===== src/rtl/dm_port_arbiter.sv =====
// dm_port_arbiter
// Two-port arbiter/sequencer for the single-ported data memory.
// Port 0 is the pipeline M stage, port 1 a secondary master (bridge/DMA).
// One access is in flight at a time. Writes ack in the issue cycle; reads
// ack two cycles later with the captured word.
// Optional build macro DM_ARB_PERF_EN adds saturating grant/conflict counters.
//
// state   | meaning
// --------+-----------------------------------------------------------
// IDLE    | waiting for a request; winner's attributes latched on exit
// ISSUE   | memory strobe active; write acks here
// CAPTURE | memory read data valid, loaded into the winner's rdata
// RESP    | read ack pulse
module dm_port_arbiter #(
  parameter int ADDR_W     = 12,
  parameter bit PRIO_FIXED = 1'b0
) (
  input  logic              Clk,
  input  logic              Reset,
  input  logic              m0_req,
  input  logic              m0_we,
  input  logic [3:0]        m0_be,
  input  logic [31:0]       m0_addr,
  input  logic [31:0]       m0_wdata,
  output logic [31:0]       m0_rdata,
  output logic              m0_ack,
  output logic              m0_stall,
  input  logic              m1_req,
  input  logic              m1_we,
  input  logic [3:0]        m1_be,
  input  logic [31:0]       m1_addr,
  input  logic [31:0]       m1_wdata,
  output logic [31:0]       m1_rdata,
  output logic              m1_ack,
  output logic              mem_en,
  output logic              mem_we,
  output logic [3:0]        mem_be,
  output logic [ADDR_W-3:0] mem_addr,
  output logic [31:0]       mem_wdata,
  input  logic [31:0]       mem_rdata,
`ifdef DM_ARB_PERF_EN
  output logic [15:0]       perf_gnt0,
  output logic [15:0]       perf_gnt1,
  output logic [15:0]       perf_conflict,
`endif
  output logic              busy,
  output logic              grant_id
);

  typedef enum logic [1:0] {IDLE, ISSUE, CAPTURE, RESP} state_t;

  state_t            state, state_d;
  logic              last_grant, last_grant_d;
  logic              win, win_we, any_req, both_req;
  logic              mem_en_d, mem_we_d, m0_ack_d, m1_ack_d, grant_d;
  logic [3:0]        mem_be_d;
  logic [ADDR_W-3:0] mem_addr_d;
  logic [31:0]       mem_wdata_d, m0_rdata_d, m1_rdata_d;

  logic unused_addr_bits;
  assign unused_addr_bits = ^{m0_addr[31:ADDR_W], m0_addr[1:0],
                              m1_addr[31:ADDR_W], m1_addr[1:0]};

  assign m0_stall = m0_req & ~m0_ack;
  assign busy     = (state != IDLE);

  // Pick the winner among the current requests.
  always_comb begin
    any_req  = m0_req | m1_req;
    both_req = m0_req & m1_req;
    if (both_req) win = PRIO_FIXED ? 1'b0 : ~last_grant;
    else          win = m1_req;
    win_we = win ? m1_we : m0_we;
  end

  // State register plus the registered outputs.
  always_ff @(posedge Clk or negedge Reset) begin
    if (!Reset) begin
      state      <= IDLE;
      last_grant <= 1'b1;
      grant_id   <= 1'b0;
      mem_en     <= 1'b0;
      mem_we     <= 1'b0;
      mem_be     <= '0;
      mem_addr   <= '0;
      mem_wdata  <= '0;
      m0_ack     <= 1'b0;
      m1_ack     <= 1'b0;
      m0_rdata   <= '0;
      m1_rdata   <= '0;
    end else begin
      state      <= state_d;
      last_grant <= last_grant_d;
      grant_id   <= grant_d;
      mem_en     <= mem_en_d;
      mem_we     <= mem_we_d;
      mem_be     <= mem_be_d;
      mem_addr   <= mem_addr_d;
      mem_wdata  <= mem_wdata_d;
      m0_ack     <= m0_ack_d;
      m1_ack     <= m1_ack_d;
      m0_rdata   <= m0_rdata_d;
      m1_rdata   <= m1_rdata_d;
    end
  end

  // Next-state logic; in ISSUE the registered mem_we still holds the access type.
  always_comb begin
    state_d = state;
    case (state)
      IDLE:    if (any_req) state_d = ISSUE;
      ISSUE:   state_d = mem_we ? IDLE : CAPTURE;
      CAPTURE: state_d = RESP;
      RESP:    state_d = IDLE;
      default: state_d = IDLE;
    endcase
  end

  // Next values of the registered outputs.
  always_comb begin
    last_grant_d = last_grant;
    grant_d      = grant_id;
    mem_en_d     = 1'b0;
    mem_we_d     = 1'b0;
    mem_be_d     = mem_be;
    mem_addr_d   = mem_addr;
    mem_wdata_d  = mem_wdata;
    m0_ack_d     = 1'b0;
    m1_ack_d     = 1'b0;
    m0_rdata_d   = m0_rdata;
    m1_rdata_d   = m1_rdata;
    case (state)
      IDLE: begin
        if (any_req) begin
          grant_d      = win;
          last_grant_d = win;
          mem_en_d     = 1'b1;
          mem_we_d     = win_we;
          mem_be_d     = win ? m1_be : m0_be;
          mem_addr_d   = win ? m1_addr[ADDR_W-1:2] : m0_addr[ADDR_W-1:2];
          mem_wdata_d  = win ? m1_wdata : m0_wdata;
          if (win_we) begin
            m0_ack_d = ~win;
            m1_ack_d = win;
          end
        end
      end
      CAPTURE: begin
        if (grant_id) begin
          m1_ack_d   = 1'b1;
          m1_rdata_d = mem_rdata;
        end else begin
          m0_ack_d   = 1'b1;
          m0_rdata_d = mem_rdata;
        end
      end
      default: ;
    endcase
  end

`ifdef DM_ARB_PERF_EN
  // Saturating performance counters; grant counts move with the ack edge.
  always_ff @(posedge Clk or negedge Reset) begin
    if (!Reset) begin
      perf_gnt0     <= '0;
      perf_gnt1     <= '0;
      perf_conflict <= '0;
    end else begin
      if (m0_ack_d && perf_gnt0 != 16'hFFFF) perf_gnt0 <= perf_gnt0 + 16'd1;
      if (m1_ack_d && perf_gnt1 != 16'hFFFF) perf_gnt1 <= perf_gnt1 + 16'd1;
      if (state == IDLE && both_req && perf_conflict != 16'hFFFF)
        perf_conflict <= perf_conflict + 16'd1;
    end
  end
`endif

endmodule


===== config.mk =====
export PLATFORM = ihp-sg13g2
export DESIGN_NAME = dm_port_arbiter
export DESIGN_NICKNAME = d
export VERILOG_FILES = /design/src/rtl/dm_port_arbiter.sv
export SDC_FILE = /design/constraint.sdc
export NUM_CORES = 1
export LEC_CHECK = 0
export ABC_AREA = 1
export ABC_CLOCK_PERIOD_IN_PS = 1520
export BUFFER_PORTS_ARGS = -buffer_cell sg13g2_buf_4
export CELL_PAD_IN_SITES_DETAIL_PLACEMENT = 1
export CELL_PAD_IN_SITES_GLOBAL_PLACEMENT = 1
export CORE_ASPECT_RATIO = 0.7
export CORE_MARGIN = 30
export CORE_UTILIZATION = 39
export DETAILED_ROUTE_END_ITERATION = 6
export PLACE_DENSITY_LB_ADDON = 0.05
export SLEW_MARGIN = 20
export SYNTH_ARGS = -nofsm -noshare
export SYNTH_HDL_FRONTEND = slang
export SYNTH_SLANG_ARGS = --single-unit

===== constraint.sdc =====
create_clock -name Clk -period 1.52 [get_ports Clk]
set_input_delay 0.076 -clock Clk [delete_from_list [all_inputs] [get_ports Clk]]
set_output_delay 0.076 -clock Clk [all_outputs]
set_load 0.005 [all_outputs]

==> results of run 1 <==
## Yosys cell counts
cell type,number
inv_16,1
inv_1,36
nand2_2,7
nor2_1,1
dfrbpq_1,118
o21ai_1,66
buf_4,8
buf_1,12
a21oi_1,2
nor2_2,3
nand2_1,113
buf_8,11
buf_16,1
buf_2,12
nand4_1,46
nor2b_1,1
inv_4,1
nand3_1,94
nand2b_1,1
## power groups by stage
stage / combinational (µW) / sequential [µW] / clock (µW)
floorplan: 1840 / 6780 / 0
global placement: 4270 / 6840 / 0
detailed placement: 4400 / 6900 / 0
CTS: 4750 / 6890 / 4410
global route: 5430 / 7050 / 4580
finish: 5000 / 6950 / 4420
## per-stage QoR
| stage | cells | cell area [µm²] |
|---|---|---|
| 6_report | 1020 | 16900 |
| 5_1_grt | 1020 | 16900 |
| 4_1_cts | 1017 | 16900 |
| 3_5_place_dp | 829 | 13200 |
| 3_3_place_gp | 828 | 13200 |
| 2_1_floorplan | 534 | 9560 |
## final timing paths
kind / depth (start not counted) / slack [ps] / startpoint / endpoint
max in group asynchronous: 4 / 660 / Reset / mem_wdata[0]
min in group asynchronous: 2 / 320 / Reset / m0_rdata[2]
min reg2reg: 2 / 290 / m1_rdata[0] / m1_rdata[0]
max: 9 / 90 / state[0] / mem_wdata[30]
min: 4 / 130 / m1_req / mem_addr[8]
max reg2reg: 9 / 90 / state[0] / mem_wdata[30]
## cells by family after synthesis
kind of cell,Yosys count,synth area share [%]
compound gates,68,6.45
flops,118,60.4
simple gates,266,24.1
buf+inv,82,8.97
## layout make-up
cell class,count,share of cell area [%]
Sequential cell,118,34.1
Multi-Input combinational cell,334,17.3
Clock buffer,49,8.88
Timing Repair Buffer,471,38.0
Inverter,38,1.42
Clock inverter,10,0.321
## sequential cells by signal, indices dropped and copies added (netlist names)
register	flops
m0_ack	1
grant_id	1
mem_en	1
m1_rdata	32
mem_wdata	32
mem_addr	10
m0_rdata	32
mem_be	4
state	2
m1_ack	1
last_grant	1
mem_we	1
## cell usage in the layout (no fill, tap or decap)
cell type	Yosys	routed
inv_16	1	1
buf_16	1	16
buf_2	12	15
buf_4	8	247
buf_1	12	78
buf_8	11	35
dlygate4sd3_1	0	129
dfrbpq_1	118	118
nand4_1	46	46
nor2_2	3	3
nand2_2	7	7
inv_4	1	1
a21oi_1	2	2
nand3_1	94	94
nand2_1	113	113
nor2_1	1	1
o21ai_1	66	66
nor2b_1	1	1
nand2b_1	1	1
inv_1	36	46
## worst max-delay path: stages, from the launching register on
cell and delay, ps:
dfrbpq_1 220, inv_1 60, nand2_2 60, nor2_2 90, buf_8 110, inv_16 30, buf_1 150, nand2_1 90
nand3_1 100, dlygate4sd3_1 400
## what timing repair did
item,4_1_cts,5_1_grt
resized for setup,0,4
setup buffers,0,3
endpoints found under the setup margin,0,7
endpoints found under the hold margin,115,0
hold buffers,129,0
## routing by layer
layer | global-route usage [%] | share of wire (%) | wire [µm]
Metal5 | 0 | 0.048 | 19
Metal4 | 0.194 | 2.6 | 1030
Metal3 | 15.4 | 39 | 15600
Metal2 | 30.3 | 58 | 23300
==> summary.md, run 1 <==
| Metric | Value |
|---|---|
| Setup ws final | `89.0 ps` |
| DRT Wirelength | `40.0 mm` |
| Die H | `191 µm` |
| Initial antenna violation count | `0` |
| Type of element capturing the critical path | `register` |
| Clock root cell | `buf_8` |
| Share of cells above drive strength 1 | `31.9%` |
| Fin util | `70.6%` |
| Synth Instances | `534` |
| Internal power | `12,000 µW` |
| Final Hold Violating Endpoints | `0` |
| WP data arrival | `1670 ps` |
| Crit-path max FO | `8` |
| Grt total ovfl | `0` |
| Crit Path Class | `reg -> reg` |
| Fillers | `1,397` |
| Worst min path class | `in -> reg` |
| Count of different cell masters after synthesis | `19` |
| Antenna-violating nets left | `0` |
| Least-Margin Pin Slew | `263 ps` |
| DR DRC count | `0` |
| Register Area | `5780 µm²` |
| Via count | `6,135` |
| Max-fanout violation count | `1` |
| Area growth, synth to finish | `77.2%` |
| Mean Syn Cell Area | `17.9 µm²` |
| PwrDens | `966 nW/µm²` |
| Sequential share of power | `42.4%` |
| Initial Utilization | `39.9%` |
| Max-Cap Viols | `0` |
| Min Hold Slack | `128 ps` |
| Wire per inst | `39.2 µm` |
| Setup Viol. Count Final | `0` |
| RSZ-0062 raised after global routing | `no` |
| Initial DRC Count | `455` |
| Fin nets | `1,186` |
| Drt first pass iters | `5` |
| Die W | `247 µm` |
| Hpwl dp | `25.7 mm` |
| Area of the mapped netlist | `9560 µm²` |
| Largest net degree at the start of global routing | `17` |
| Sw Pwr | `4380 µW` |
| Sequential share of the synthesized area | `60.4%` |
| Final Skew | `4.81 ps` |
| Final Cycle Share | `94.1%` |
| TritonCTS clock tree | `built` |
| Maximum resistive drop on vdd | `13.4 mV` |
| Row count | `34` |
| Vias in the first global route | `6,542` |
| Clock latency on the worst-skew pair | `360 ps` |
| CP required | `1760 ps` |
| CTS Buffer Depth | `3` |
| Net Sw Frac | `26.7%` |
| Synth top area share | `60.4%` |
| Final Wtd Congestion | `0.587` |
| Comb pwr share | `30.5%` |
| Clk slew on worst S/H paths | `20 ps` |
| First-pass GRT wire length | `57.4 mm` |
| Fmax | `699 MHz` |
| Critical path startpoint category | `register` |
| Count of final max-slew check failures | `0` |
| Area of the core | `24,000 µm²` |
| Place WS | `198 ps` |
| Die area | `47,200 µm²` |
| TAP cells | `0` |
| Synth area leaders | `dfrbpq_1 60%, nand3_1 8.9%, nand2_1 8.6%` |
| Number of port buffers | `246` |
| Vias/cell | `6.01` |
| Synth Warn # | `1` |
| Total negative setup slack | `0 ps` |
| Num ports | `291` |
| Synth Net Count | `708` |
| LEAKAGE | `0.525 µW` |
| Ant. Diodes | `0` |
| Area occupied by multi-input gates | `2920 µm²` |
| Minimum clock period after layout | `1430 ps` |
| Clk sinks | `118` |
| Htree depth | `5` |
| Clock power share | `27.0%` |
| Gr usage total | `11.0%` |
| Slew headroom | `89.5%` |
| Synth Register Bits | `118` |
| Cts bufs inserted | `49` |
| Total power | `16,400 µW` |
| Failing checks | `max-fanout violations` |
| Status | `finished with violations` |
| Synth area leader | `dfrbpq_1` |
(Power assumes the default switching activity.)
==> inputs of run 2 (changes only) <==
MAX_ROUTING_LAYER = Metal4   (was unset)
==> summary.md, run 2 (synthesis gave the netlist of run 1 again) <==
| Metric | Value |
|---|---|
| Num ports | `291 (unchanged)` |
| Max-fanout violation count | `1 (unchanged)` |
| Initial Utilization | `39.9% (unchanged)` |
| Initial DRC Count | `401 (-12%)` |
| First-pass GRT wire length | `57.7 mm (+0.40%)` |
| Place WS | `198 ps (unchanged)` |
| DR DRC count | `0 (unchanged)` |
| Share of cells above drive strength 1 | `31.9% (unchanged)` |
| WP data arrival | `1660 ps (about the same)` |
| Gr usage total | `15.3% (+4.3 points)` |
| Final Hold Violating Endpoints | `0 (unchanged)` |
| Clock root cell | `buf_8` |
| Row count | `34 (unchanged)` |
| Wl on Metal2 | `23.3 mm (about the same)` |
| PwrDens | `966 nW/µm² (about the same)` |
| Critical path startpoint category | `register` |
| Die W | `247 µm (unchanged)` |
| Clk slew on worst S/H paths | `30 ps (about the same)` |
| Maximum resistive drop on vdd | `13.3 mV (-0.68%)` |
| Grt total ovfl | `0 (unchanged)` |
| Worst r2r src | `last_grant` |
| Hold path endpoint | `mem_wdata[27]` |
| Htree depth | `5 (unchanged)` |
| Fillers | `1,397 (unchanged)` |
| Area growth, synth to finish | `77.2% (unchanged)` |
| Area of the core | `24,000 µm² (unchanged)` |
| Count of final max-slew check failures | `0 (unchanged)` |
| Fin nets | `1,186 (unchanged)` |
| Final Cycle Share | `93.4% (-0.72 points)` |
| Vias/cell | `6.01 (-0.11%)` |
| Fin util | `70.6% (unchanged)` |
| TritonCTS clock tree | `built` |
| LEAKAGE | `0.525 µW (unchanged)` |
| Metal4 WL | `1.00 mm (-2.3%)` |
| Crit-path max FO | `8 (unchanged)` |
| Crit-path cells | `inv_1, nand2_1, buf_2, buf_2, buf_2, nand4_1, nand3_1, dlygate4sd3_1` |
| Hpwl dp | `25.7 mm (unchanged)` |
| Type of element capturing the critical path | `register` |
| Initial antenna violation count | `0 (unchanged)` |
| Antenna-violating nets left | `0 (unchanged)` |
| Vias in the first global route | `6,549 (+0.11%)` |
| RSZ-0062 raised after global routing | `no` |
| Min Hold Slack | `123 ps (-5.10 ps)` |
| Worst r2r dst | `mem_wdata[30]` |
| Most common cell after layout, fill and taps aside | `buf_4` |
| CP most frequent cell | `buf_2` |
| Die H | `191 µm (unchanged)` |
| Status | `finished with violations` |
| CP delay by family, top | `buffers and inverters` |
| Total power | `16,400 µW (about the same)` |
| Failing checks | `max-fanout violations` |
| CP required | `1760 ps (about the same)` |
| Die area | `47,200 µm² (unchanged)` |
| Most frequent cells in the layout | `247 x buf_4, 129 x dlygate4sd3_1, 118 x dfrbpq_1` |
| Setup ws final | `99.9 ps (+10.9 ps)` |
| WL Metal3 | `15.6 mm (+0.31%)` |
| CP max-delay cell | `dlygate4sd3_1` |
| Max-Cap Viols | `0 (unchanged)` |
| CTS Buffer Depth | `3 (unchanged)` |
| Slew headroom | `89.6% (+0.11 points)` |
| Wire per inst | `39.2 µm (about the same)` |
| Hold depth | `4 (unchanged)` |
| R2r setup slk | `100 ps (about the same)` |
| Least-Margin Pin Slew | `260 ps (-2.76 ps)` |
| Number of port buffers | `246 (unchanged)` |
| TAP cells | `0 (unchanged)` |
| Final Skew | `5.66 ps (+0.845 ps)` |
| Ant. Diodes | `0 (unchanged)` |
| HP Start | `m1_req` |
| Drt first pass iters | `7 (+2)` |
| Top Registers | `m0_rdata x32, m1_rdata x32, mem_wdata x32` |
| Cts bufs inserted | `49 (unchanged)` |
| Clk sinks | `118 (unchanged)` |
| CP peak stage delay | `380 ps (-20 ps)` |
| Crit Path Class | `reg -> reg` |
| Largest net degree at the start of global routing | `17 (unchanged)` |
| Setup Viol. Count Final | `0 (unchanged)` |
| Via count | `6,128 (-0.11%)` |
| Total negative setup slack | `0 ps (unchanged)` |
| Minimum clock period after layout | `1420 ps (-10.9 ps)` |
| Fmax | `704 MHz (+0.77%)` |
| Worst min path class | `in -> reg` |
| Final Wtd Congestion | `0.736 (+25%)` |
| Clock latency on the worst-skew pair | `360 ps (about the same)` |
| Worst Reg2Reg Path Length in Cells | `8 (-1)` |
| Buf+Inv Stages, Crit Path | `5 (unchanged)` |
| DRT Wirelength | `39.9 mm (about the same)` |
==> run 2: report_power, final <==
part	total [µW]	switching (µW)	internal (µW)
Sequential	6950	639	6310
Combinational	5000	2450	2550
Clock	4420	1290	3130
Total	16400	4370	12000
==> run 2: worst min-delay path, delay by kind of cell <==
kind | cells | cell delay [ps]
buffers and inverters | 1 | 70
and+or+nand+nor | 3 | 270
==> run 2: layout make-up <==
cell class | count | area, µm² | area share (%)
clock inverter | 10 | 54.4 | 0.321
timing repair buffer | 471 | 6440 | 38.0
multi-input combinational | 334 | 2920 | 17.3
clock buffer | 49 | 1500 | 8.88
inverter | 38 | 241 | 1.42
sequential | 118 | 5780 | 34.1
==> run 2: repair_timing <==
item	CTS	global route
resized for setup	0	4
setup endpoints to repair	0	8
hold buffers	129	0
setup buffers	0	3
endpoints found under the hold margin	115	0
==> run 2: per-layer routing <==
| layer | part of all wire (%) | track usage [%] | up-vias |
|---|---|---|---|
| Metal5 | 0 | - | - |
| Metal4 | 2.5 | 0.258 | 0 |
| Metal3 | 39 | 15.4 | 167 |
| Metal2 | 58 | 30.2 | 3071 |
| Metal1 | - | - | 2890 |
==> run 2: worst max-delay path by stage <==
stage                          start            end  slack (ps)  cells after the start
after floorplan             state[0]    mem_addr[0]         710                      8
after global placement      state[0]   mem_wdata[6]         210                      7
after detailed placement    state[0]   mem_wdata[5]         200                      7
after CTS                   state[0]  mem_wdata[20]          60                      7
after global routing        state[0]  mem_wdata[30]          20                      9
final                     last_grant  mem_wdata[30]         100                      8
==> run 2: per-stage QoR <==
stage / area, µm² / cells
after global placement: 13200 / 828
after CTS: 16900 / 1017
after floorplan: 9560 / 534
after detailed placement: 13200 / 829
final: 16900 / 1020
after global routing: 16900 / 1020
